<file path="config.mk">
export PLATFORM = asap7
export DESIGN_NAME = speed_command_encoder
export DESIGN_NICKNAME = d
export VERILOG_FILES = /design/src/rtl/motor_ui_pkg.sv /design/src/rtl/button_debouncer.sv /design/src/rtl/speed_command_encoder.sv
export SDC_FILE = /design/constraint.sdc
export NUM_CORES = 1
export LEC_CHECK = 0
export BUFFER_PORTS_ARGS = -buffer_cell BUFx2_ASAP7_75t_R
export CORE_ASPECT_RATIO = 0.6
export CORE_MARGIN = 1.5
export CORE_UTILIZATION = 25
export CORNER = BC
export CTS_CLUSTER_DIAMETER = 40
export CTS_CLUSTER_SIZE = 12
export DETAILED_ROUTE_END_ITERATION = 16
export PLACE_DENSITY = 0.47
export SLEW_MARGIN = 20
export SYNTH_ARGS = -nofsm -noshare
export SYNTH_HDL_FRONTEND = slang
export SYNTH_HIERARCHICAL = 1
export SYNTH_MINIMUM_KEEP_SIZE = 0
export SYNTH_SLANG_ARGS = --single-unit
</file>
<file path="constraint.sdc">
# times in ps, capacitances in fF
create_clock -name clk -period 360 [get_ports clk]
set_clock_uncertainty 20 [all_clocks]
set_input_delay 18 -clock clk [delete_from_list [all_inputs] [get_ports clk]]
set_output_delay 18 -clock clk [all_outputs]
set_load 1 [all_outputs]
</file>
<file path="src/rtl/motor_ui_pkg.sv">
// motor_ui_pkg: shared speed encoding, scan start pattern and counter sizing helper
package motor_ui_pkg;

    typedef enum logic [1:0] {SPD_0, SPD_1, SPD_2, SPD_3} speed_t;

    localparam logic [3:0] DIGIT_FIRST = 4'b0001;

    // Width of a counter that must reach n-1; never narrower than one bit
    function automatic int cnt_width(input int n);
        return (n > 1) ? $clog2(n) : 1;
    endfunction

endpackage

</file>
<file path="src/rtl/button_debouncer.sv">
// button_debouncer: 2-flop synchroniser, stable-level debounce and one-cycle press pulse
module button_debouncer
    import motor_ui_pkg::*;
#(
    parameter int DEBOUNCE_CYCLES = 1_000_000
) (
    input  logic clk,
    input  logic reset,
    input  logic btn,
    output logic press
);

    localparam int CW = cnt_width(DEBOUNCE_CYCLES);
    localparam logic [CW-1:0] LAST = CW'(DEBOUNCE_CYCLES - 1);

    logic s1, s2, level, level_prev;
    logic [CW-1:0] cnt;

    // A level is accepted once the synchronised value has differed from it for DEBOUNCE_CYCLES cycles
    always_ff @(posedge clk or posedge reset) begin
        if (reset) begin
            s1         <= 1'b0;
            s2         <= 1'b0;
            level      <= 1'b0;
            level_prev <= 1'b0;
            cnt        <= '0;
        end else begin
            s1         <= btn;
            s2         <= s1;
            level_prev <= level;
            if (s2 == level) begin
                cnt <= '0;
            end else if (cnt == LAST) begin
                level <= s2;
                cnt   <= '0;
            end else begin
                cnt <= cnt + 1'b1;
            end
        end
    end

    assign press = level & ~level_prev;

endmodule

</file>
<file path="src/rtl/speed_command_encoder.sv">
// speed_command_encoder: debounced up/down/stop buttons drive a saturating speed code,
// alongside a free-running one-hot digit scan for the display multiplexer.
module speed_command_encoder
    import motor_ui_pkg::*;
#(
    parameter int DEBOUNCE_CYCLES = 1_000_000,
    parameter int SCAN_CYCLES     = 100_000
) (
    input  logic       clk,
    input  logic       reset,
    input  logic       btn_up,
    input  logic       btn_down,
    input  logic       btn_stop,
    output logic [1:0] motor_speed,
    output logic [3:0] switch_enabler,
    output logic       speed_changed
);

    localparam int SW = cnt_width(SCAN_CYCLES);
    localparam logic [SW-1:0] SCAN_LAST = SW'(SCAN_CYCLES - 1);

    logic up, down, stop;
    speed_t state, next;
    logic [SW-1:0] scan_cnt;

    button_debouncer #(.DEBOUNCE_CYCLES(DEBOUNCE_CYCLES)) u_up (
        .clk(clk), .reset(reset), .btn(btn_up), .press(up)
    );
    button_debouncer #(.DEBOUNCE_CYCLES(DEBOUNCE_CYCLES)) u_down (
        .clk(clk), .reset(reset), .btn(btn_down), .press(down)
    );
    button_debouncer #(.DEBOUNCE_CYCLES(DEBOUNCE_CYCLES)) u_stop (
        .clk(clk), .reset(reset), .btn(btn_stop), .press(stop)
    );

    // Stop wins outright; opposing up/down presses cancel
    always_comb begin
        next = stop ? SPD_0
             : (up && !down && state != SPD_3) ? speed_t'(state + 2'd1)
             : (down && !up && state != SPD_0) ? speed_t'(state - 2'd1)
             : state;
    end

    always_ff @(posedge clk or posedge reset) begin
        if (reset) begin
            state         <= SPD_0;
            speed_changed <= 1'b0;
        end else begin
            state         <= next;
            speed_changed <= next != state;
        end
    end

    always_ff @(posedge clk or posedge reset) begin
        if (reset) begin
            scan_cnt       <= '0;
            switch_enabler <= DIGIT_FIRST;
        end else if (scan_cnt == SCAN_LAST) begin
            scan_cnt       <= '0;
            switch_enabler <= {switch_enabler[2:0], switch_enabler[3]};
        end else begin
            scan_cnt <= scan_cnt + 1'b1;
        end
    end

    assign motor_speed = state;

endmodule
</file>
==> impl_metrics.tcl, run 1 <==
set metrics [dict create \
    die_w_um 25.0 \
    cts_tree "built" \
    ir_drop_uv 2670 \
    fill_cells 1269 \
    grt_overflow 0 \
    drv_cap 0 \
    worstPathRequired_ps 370 \
    synthArstFlopShare_pct 100 \
    crit_path_start_kind "flop" \
    ys_seq_elements 96 \
    synth_simple_gate_area_share_pct 27.2 \
    finalHoldViolCount 0 \
    period_share_pct 66.5 \
    vias 4502 \
    antenna_cells 0 \
    dr.pass1.iters 2 \
    layout-drive-gt1-share_pct 24.9 \
    grt_max_degree 25 \
    yosys-top-cells-count "DFFASRHQNx1 (96), INVx1 (53), AND3x1 (44)" \
    p_leak_uw 0.0364 \
    num_rows 48 \
    io_pins 12 \
    hpwl_um 861 \
    endpoint_kind "flop" \
    worst_pin_slew_ps 158 \
    coreArea_um2 284 \
    die_height_um 16.2 \
    wire_per_inst_um 1.81 \
    final-max-slew-violation-count 0 \
    ant_nets 0 \
    ys.flop_type "DFFASRHQNx1" \
    gp_congestion 0.518 \
    die_area_um2 404 \
    drtIter0Drc 170 \
    postCtsSetupRepairBufs 0 \
    cts_buffer_depth 2 \
    rsz0062_at_grt "no" \
    clk_pin_slew_ps 16 \
    synth_top_area_share_pct 50.3 \
    fmax_mhz 4170 \
    cts-buffers-inserted 9 \
    yosys.area.top_type "DFFASRHQNx1" \
    grt_use_total_pct 3.87 \
    stdcell_area_um2 82.9 \
    crit_type "flop to flop" \
    status "complete, no violations" \
    postCtsHoldBufs 17 \
    fin_cells 679 \
    portBuffers 11 \
    utilization_pct 29.2 \
    relSlewSlack_pct 50.5 \
    yosysMostFrequentCell "DFFASRHQNx1" \
    setup_viol 0 \
    syn2layout_area_growth_pct 14.6 \
    clk_latency_ps 44 \
    cp.arrival_ps 249 \
    synth.area.top_cells "DFFASRHQNx1 (50%), AND3x1 (5.3%), NAND2x1 (3.4%), OAI21x1 (3.4%), XOR2x2 (3.3%)" \
    synth_compound_area_share_pct 12.7 \
    htree_num_levels 3 \
    synthAdderAreaFrac_pct 0 \
    synth_cell_types 34 \
    synth_seq_area_share_pct 50.3 \
    avgViaCountPerCell 6.63 \
    grt_pass1_wl_um 2010 \
    syn_area_um2 72.3 \
    synth_comb_area_leader "simple AND/OR/NAND/NOR gates" \
    fin_tns_setup_ps 0 \
    dpl-instance-area_um2 78.5 \
    synth_xor_area_share_pct 4.21 \
    hp-class "primary input to async pin" \
    drc 0 \
    dp.cells 646 \
    layout.nets 583 \
    avgSynthCellArea_um2 0.157 \
    crit_fanout 7 \
    cellPowerDensity_nw_per_um2 7170 \
    grt_pass1_vias 4100 \
    yosysWarnings 35 \
    wl_um 1230 \
    syn_inst 460 \
    initial_core_util_pct 25.5 \
    post-route-min-period_ps 240 \
    cts_resized 0 \
    cts-root-buf "BUFx8" \
    cts_num_sinks 96 \
]
[critical path, cell delays in order (launching register included)]
cell and delay (ps):
DFFASRHQNx1 55, OR5x1 53, OR4x2 44, OR3x2 28, XOR2x2 25
[cell families after synthesis]
logic type             Yosys count
buffers and inverters           67
XOR/XNOR                        19
AO/OA/AOI/OAI                   69
flip-flops                      96
AND/OR/NAND/NOR                205
other                            4
[path summary, 6_finish.rpt]
path | to | start | slack (ps) | cells past startpoint
max in group asynchronous | switch_enabler[0]$_DFFE_PP1P_ | reset | 279 | 5
setup reg to reg | scan_cnt[13]$_DFF_PP0_ | scan_cnt[0]$_DFF_PP0_ | 120 | 4
hold / removal | scan_cnt[10]$_DFF_PP0_ | reset | 5 | 5
setup / recovery | scan_cnt[13]$_DFF_PP0_ | scan_cnt[0]$_DFF_PP0_ | 120 | 4
hold reg to reg | u_down/s2$_DFF_PP0_ | u_down/s1$_DFF_PP0_ | 11 | 1
min in group clk | u_down/s2$_DFF_PP0_ | u_down/s1$_DFF_PP0_ | 11 | 1
[power by group]
group | internal [µW] | total [µW] | leakage, µW | switching, µW
logic | 12.1 | 37.9 | 0.0244 | 25.7
registers | 237 | 242 | 0.00983 | 5.01
clock network | 148 | 315 | 0.00217 | 167
total | 397 | 595 | 0.0364 | 197
[layout by cell type, fill, tap and decap left out, types with 2 or more instances in the layout]
master,Yosys,routed
XNOR2x2,4,4
AND4x1,6,6
OR3x2,4,4
OR2x6,3,3
DFFASRHQNx1,96,96
BUFx2,7,28
OA21x2,12,12
OR2x2,15,15
NOR2x1,14,14
NAND2x1,28,28
OR4x1,23,23
AND3x1,44,44
AOI21x1,6,6
TIEHIx1,4,96
BUFx8,0,9
OA31x2,3,3
XOR2x2,15,15
OR5x1,7,7
OR3x1,27,27
OA211x2,9,9
AO21x1,4,4
NOR3x1,8,8
INVx5,0,3
INVx1,53,53
CKINVDCx6p67,0,2
AND2x2,19,19
AND3x2,3,3
OAI21x1,21,21
AO31x2,9,9
AO32x1,3,3
[routing by layer]
layer | global-route usage [%] | wire length (µm) | vias to the layer above
M7 | 0 | 0 | -
M6 | 0 | 0 | 0
M5 | 0.733 | 15 | 0
M4 | 1.83 | 77 | 15
M3 | 6.65 | 562 | 136
M2 | 9.85 | 575 | 2632
M1 | - | - | 1719
[stage by stage]
stage / worst slack, ps / power [µW] / hold WS, ps
3_5_place_dp: 124 / 282 / -0.837
4_1_cts: 121 / 602 / 5.21
5_1_grt: 115 / 619 / 5.56
6_report: 120 / 595 / 5.48
3_3_place_gp: 125 / 282 / -0.774
2_1_floorplan: 136 / 277 / -12.0
[final cells by class]
type	instances	area, µm²	share of cell area, %
Clock buffer	10	1.81	2.18
Clock inverter	6	1.33	1.60
Inverter	53	2.32	2.80
Multi-Input combinational cell	293	31.9	38.5
Sequential cell	96	36.4	43.9
Tap cell	96	2.80	3.38
Tie cell	96	4.20	5.07
Timing Repair Buffer	29	2.13	2.57
[flip-flops by register name, summed over array words and instances (netlist names), 2 cells and up]
name	flops
u_down/cnt	20
u_stop/cnt	20
u_up/cnt	20
scan_cnt	17
switch_enabler	4
motor_speed	2
No activity file was read; power rests on OpenSTA's default activity.
==> run 2, diff against run 1 <==
==> constraint.sdc (replaced) <==
# times in ps, capacitances in fF
create_clock -name clk -period 240 [get_ports clk]
set_clock_uncertainty 20 [all_clocks]
set_input_delay 12 -clock clk [delete_from_list [all_inputs] [get_ports clk]]
set_output_delay 12 -clock clk [all_outputs]
set_load 1 [all_outputs]
==> run 2 against run 1 <==
  * Fmax rose by 8.5%
  * Count of clock-buffer cells in the layout rose by 5
  * Non-clock buffer count rose by 13
  * Largest power group unchanged
==> impl_metrics.tcl, run 2 (same netlist as run 1, synthesis figures left out) <==
set metrics [dict create \
    status "complete, no violations" \
    syn2layout_area_growth_pct 15.7 \
    grt_max_degree 25 \
    wire_per_inst_um 1.81 \
    fmax_mhz 4530 \
    postCtsHoldBufs 20 \
    final-max-slew-violation-count 0 \
    pwr-share-comb_pct 6.8 \
    cts-root-buf "BUFx8" \
    die_area_um2 404 \
    cts_tree "built" \
    crit_fanout 8 \
    crit_chain "OR5x1 -> NOR2x1 -> XNOR2x2 -> AND2x2" \
    endpoint_kind "flop" \
    wl_m4_um 70 \
    layout_setup_ws_ps 19.1 \
    crit_type "flop to flop" \
    gp_congestion 0.529 \
    grt_pass1_vias 4166 \
    cts-buffers-inserted 9 \
    htree_num_levels 3 \
    p_leak_uw 0.0381 \
    fill_cells 1263 \
    ant_nets 0 \
    fin_tns_setup_ps 0 \
    drtIter0Drc 115 \
    dpl-instance-area_um2 79.4 \
    drv_cap 0 \
    drc 0 \
    cellPowerDensity_nw_per_um2 11300 \
    initial_core_util_pct 25.5 \
    worst_pin_slew_ps 153 \
    switching_share_pct 26.6 \
    hp-class "primary input to async pin" \
    antenna_cells 0 \
    hpwl_um 885 \
    critPathBufInv 0 \
    dr.pass1.iters 3 \
    grt_pass1_wl_um 2040 \
    post-route-min-period_ps 221 \
    vias 4611 \
    p_sw_uw 252 \
    relSlewSlack_pct 52.0 \
    cts_buffer_depth 2 \
    finalHoldViolCount 0 \
    portBuffers 11 \
    critPathTopFamily "simple AND/OR/NAND/NOR gates" \
    clk_pin_slew_ps 15 \
    worstPathRequired_ps 248 \
    die_w_um 25.0 \
    ir_drop_uv 4190 \
    max_stage_delay_ps 56 \
    layout.nets 596 \
    io_pins 12 \
    pre_cts_ws_ps 21.3 \
    top_regs "u_down/cnt (20), u_stop/cnt (20), u_up/cnt (20)" \
    cts_num_sinks 96 \
    wl_m2_um 624 \
    dp.cells 656 \
    crit_slowest_cell "OR5x1" \
    clk_latency_ps 44 \
    rsz0062_at_grt "no" \
    cp.arrival_ps 229 \
    cts_resized 0 \
    coreArea_um2 284 \
    hold_slack_ps 5.48 \
    wl_um 1250 \
    pwr-share-clk_pct 55.2 \
    wl_m3_um 533 \
    postCtsSetupRepairBufs 0 \
    period_share_pct 92.0 \
    p_int_uw 696 \
    crit_path_start_kind "flop" \
    most-common-layout-cells "DFFASRHQNx1 (96), TIEHIx1 (96), INVx1 (53)" \
    grt_use_total_pct 3.92 \
    seq_power_share_pct 38.0 \
    die_height_um 16.2 \
    layout-drive-gt1-share_pct 26.4 \
    num_rows 48 \
    fin_cells 691 \
    stdcell_area_um2 83.7 \
    setup_viol 0 \
    grt_overflow 0 \
    avgViaCountPerCell 6.67 \
]
## run 2: cell types whose count changed in the layout (fill, tap and decap cells not counted), sizes merged
cell / previous run / this run
CKINVDC: 3 / 0
BUF: 39 / 57
INV: 56 / 53
## run 2: final timing paths
path,start,endpoint,slack [ps],cells past startpoint
hold / removal,reset,switch_enabler[0]$_DFFE_PP1P_,5,6
hold reg to reg,u_stop/s1$_DFF_PP0_,u_stop/s2$_DFF_PP0_,10,1
max in group asynchronous,reset,u_stop/cnt[8]$_DFF_PP0_,145,5
setup / recovery,u_up/cnt[1]$_DFF_PP0_,u_up/cnt[8]$_DFF_PP0_,19,4
setup reg to reg,u_up/cnt[1]$_DFF_PP0_,u_up/cnt[8]$_DFF_PP0_,19,4
min in group clk,btn_up,u_up/s1$_DFF_PP0_,7,6
## run 2: layer usage
metal	GRT usage, %	part of all wire (%)
M2	10.2	50
M3	6.50	43
M4	1.64	5.6
M5	0.954	1.8
M6	0	0
M7	0	0
## run 2: worst reg2reg max path: stages, from the launching register on
cell and delay [ps]:
DFFASRHQNx1 52, OR5x1 56, NOR2x1 36, XNOR2x2 29, AND2x2 14
## run 2: metrics by stage
step / util [%] / power, µW
detailed placement: 27.9 / 427
global route: 29.5 / 984
CTS: 29.5 / 962
finish: 29.5 / 949
global placement: 27.9 / 427
floorplan: - / 416
## run 2: power by group through the flow
stage               logic [µW]  registers (µW)  clock network (µW)
CTS                       64.6             361                 536
finish                    64.5             361                 523
global placement          57.1             369                   0
detailed placement        57.2             370                   0
floorplan                 44.2             371                   0
global route              69.4             361                 554
## run 2: final cells by class
cell class / instances / area, µm² / area share (%)
inverters: 53 / 2.32 / 2.77
multi-input cells: 293 / 31.9 / 38.1
well taps: 96 / 2.80 / 3.34
flip-flops and latches: 96 / 36.4 / 43.5
repair buffers: 42 / 3.22 / 3.85
clock buffers: 15 / 2.86 / 3.41
tie cells: 96 / 4.20 / 5.02
==> run 3, diff against run 2 <==
--- a/config.mk
+++ b/config.mk
@@ -14,6 +14,7 @@
 export CTS_CLUSTER_SIZE = 12
 export DETAILED_ROUTE_END_ITERATION = 16
 export PLACE_DENSITY = 0.47
+export RECOVER_POWER = 100
 export SLEW_MARGIN = 20
 export SYNTH_ARGS = -nofsm -noshare
 export SYNTH_HDL_FRONTEND = slang
==> run 3 against run 2 <==
  * Register-to-register slack worse by 5 ps
  * Sequential share of layout area is 0.14 points higher
  * Cell count stayed put
  * Critical path type unchanged
  * Highest routed layer unchanged
==> impl_metrics.tcl, run 3 (same netlist as run 1, synthesis figures left out) <==
set metrics [dict create \
    status "complete, no violations" \
    vias 4581 \
    worstPathRequired_ps 257 \
    startpoint "u_up/cnt[1]$_DFF_PP0_" \
    relSlewSlack_pct 52.0 \
    period_share_pct 94.1 \
    postCtsSetupRepairBufs 0 \
    htree_num_levels 3 \
    grt_pass1_wl_um 2040 \
    hp-class "primary input to async pin" \
    coreArea_um2 284 \
    gp_congestion 0.529 \
    crit_path_start_kind "flop" \
    hpwl_um 885 \
    worstReg2RegStart "u_up/cnt[1]$_DFF_PP0_" \
    num_rows 48 \
    setup_viol 0 \
    wl_um 1250 \
    layout-drive-gt1-share_pct 26.4 \
    drtIter0Drc 108 \
    portBuffers 11 \
    grt_overflow 0 \
    p_leak_uw 0.0375 \
    ant_nets 0 \
    cellPowerDensity_nw_per_um2 11300 \
    grt_max_degree 25 \
    die_area_um2 404 \
    hold_slack_ps 4.19 \
    fin_tns_setup_ps 0 \
    cp.arrival_ps 243 \
    cts-buffers-inserted 9 \
    cts_tree "built" \
    layout.nets 596 \
    drc 0 \
    most-common-layout-cells "DFFASRHQNx1 (96), TIEHIx1 (96), INVx1 (53)" \
    cts-root-buf "BUFx8" \
    drv_cap 0 \
    clk_pin_slew_ps 15 \
    die_w_um 25.0 \
    wire_per_inst_um 1.81 \
    rsz0062_at_grt "no" \
    ir_drop_uv 4190 \
    die_height_um 16.2 \
    endpoint_kind "flop" \
    crit_fanout 8 \
    io_pins 12 \
    fmax_mhz 4430 \
    finalHoldViolCount 0 \
    cts_num_sinks 96 \
    grt_pass1_vias 4166 \
    crit_type "flop to flop" \
    cts_buffer_depth 2 \
    dr.pass1.iters 3 \
    clk_latency_ps 44 \
    initial_core_util_pct 25.5 \
    avgViaCountPerCell 6.63 \
    syn2layout_area_growth_pct 15.3 \
    post-route-min-period_ps 226 \
    top_regs "u_down/cnt (20), u_stop/cnt (20), u_up/cnt (20)" \
    worst_pin_slew_ps 153 \
    antenna_cells 0 \
    grt_use_total_pct 3.92 \
    final-max-slew-violation-count 0 \
]
-- run 3: cell count changes in the layout (fill, tap and decap cells not counted) --
cell	delta
BUFx3	-7
OR2x4	+3
BUFx2	+7
OR2x6	-3
-- run 3: worst max-delay path, stage by stage (launching register included) --
cell and delay (ps):
DFFASRHQNx1 52, OR5x1 54, OR2x4 36, OA31x2 25, OA211x2 31
-- run 3: area by class of cell --
cell class | count | area (µm²)
tie | 96 | 4.20
inverter | 53 | 2.32
timing repair buffer | 42 | 3.12
clock buffer | 15 | 2.86
sequential | 96 | 36.4
multi-input combinational | 293 | 31.7
tap | 96 | 2.80
fill | 1264 | 201
-- run 3: path summary, 6_finish.rpt --
path,end,slack [ps],cells past startpoint
min in group clk,u_up/s1$_DFF_PP0_,7,6
max reg2reg,u_up/cnt[9]$_DFF_PP0_,14,4
max,u_up/cnt[9]$_DFF_PP0_,14,4
min reg2reg,u_stop/s2$_DFF_PP0_,10,1
max in group asynchronous,u_stop/cnt[8]$_DFF_PP0_,145,5
min,switch_enabler[0]$_DFFE_PP1P_,4,6
-- run 3: repair_timing --
item                                    CTS  global route
gates resized for setup                   0             0
hold buffers                             20             0
hold endpoints to repair                 84             0
endpoints found under the setup margin    0             0
-- run 3: routing by layer --
layer,up-vias,global-route usage (%),wire [µm]
M7,-,0,0
M4,20,1.64,74
M3,141,6.50,534
M5,0,0.954,22
M6,0,0,0
M1,1744,-,-
M2,2676,10.2,616
-- run 3: power by group --
part	switching [µW]	leakage, µW	internal, µW	total [µW]
clock network	204	0.00259	318	522
registers	4.77	0.00983	356	361
logic	42.2	0.0251	21.6	63.8
-- run 3: metrics by stage --
step | worst slack, ps | cell area [µm²] | util [%] | total power [µW] | instances
after global placement | 24.0 | 79.4 | 27.9 | 427 | 656
after floorplan | 16.4 | 76.3 | - | 416 | 552
after global routing | 7.67 | 83.4 | 29.4 | 984 | 691
final | 14.1 | 83.4 | 29.4 | 947 | 691
after CTS | 19.0 | 83.7 | 29.5 | 962 | 691
after detailed placement | 21.3 | 79.4 | 27.9 | 427 | 656
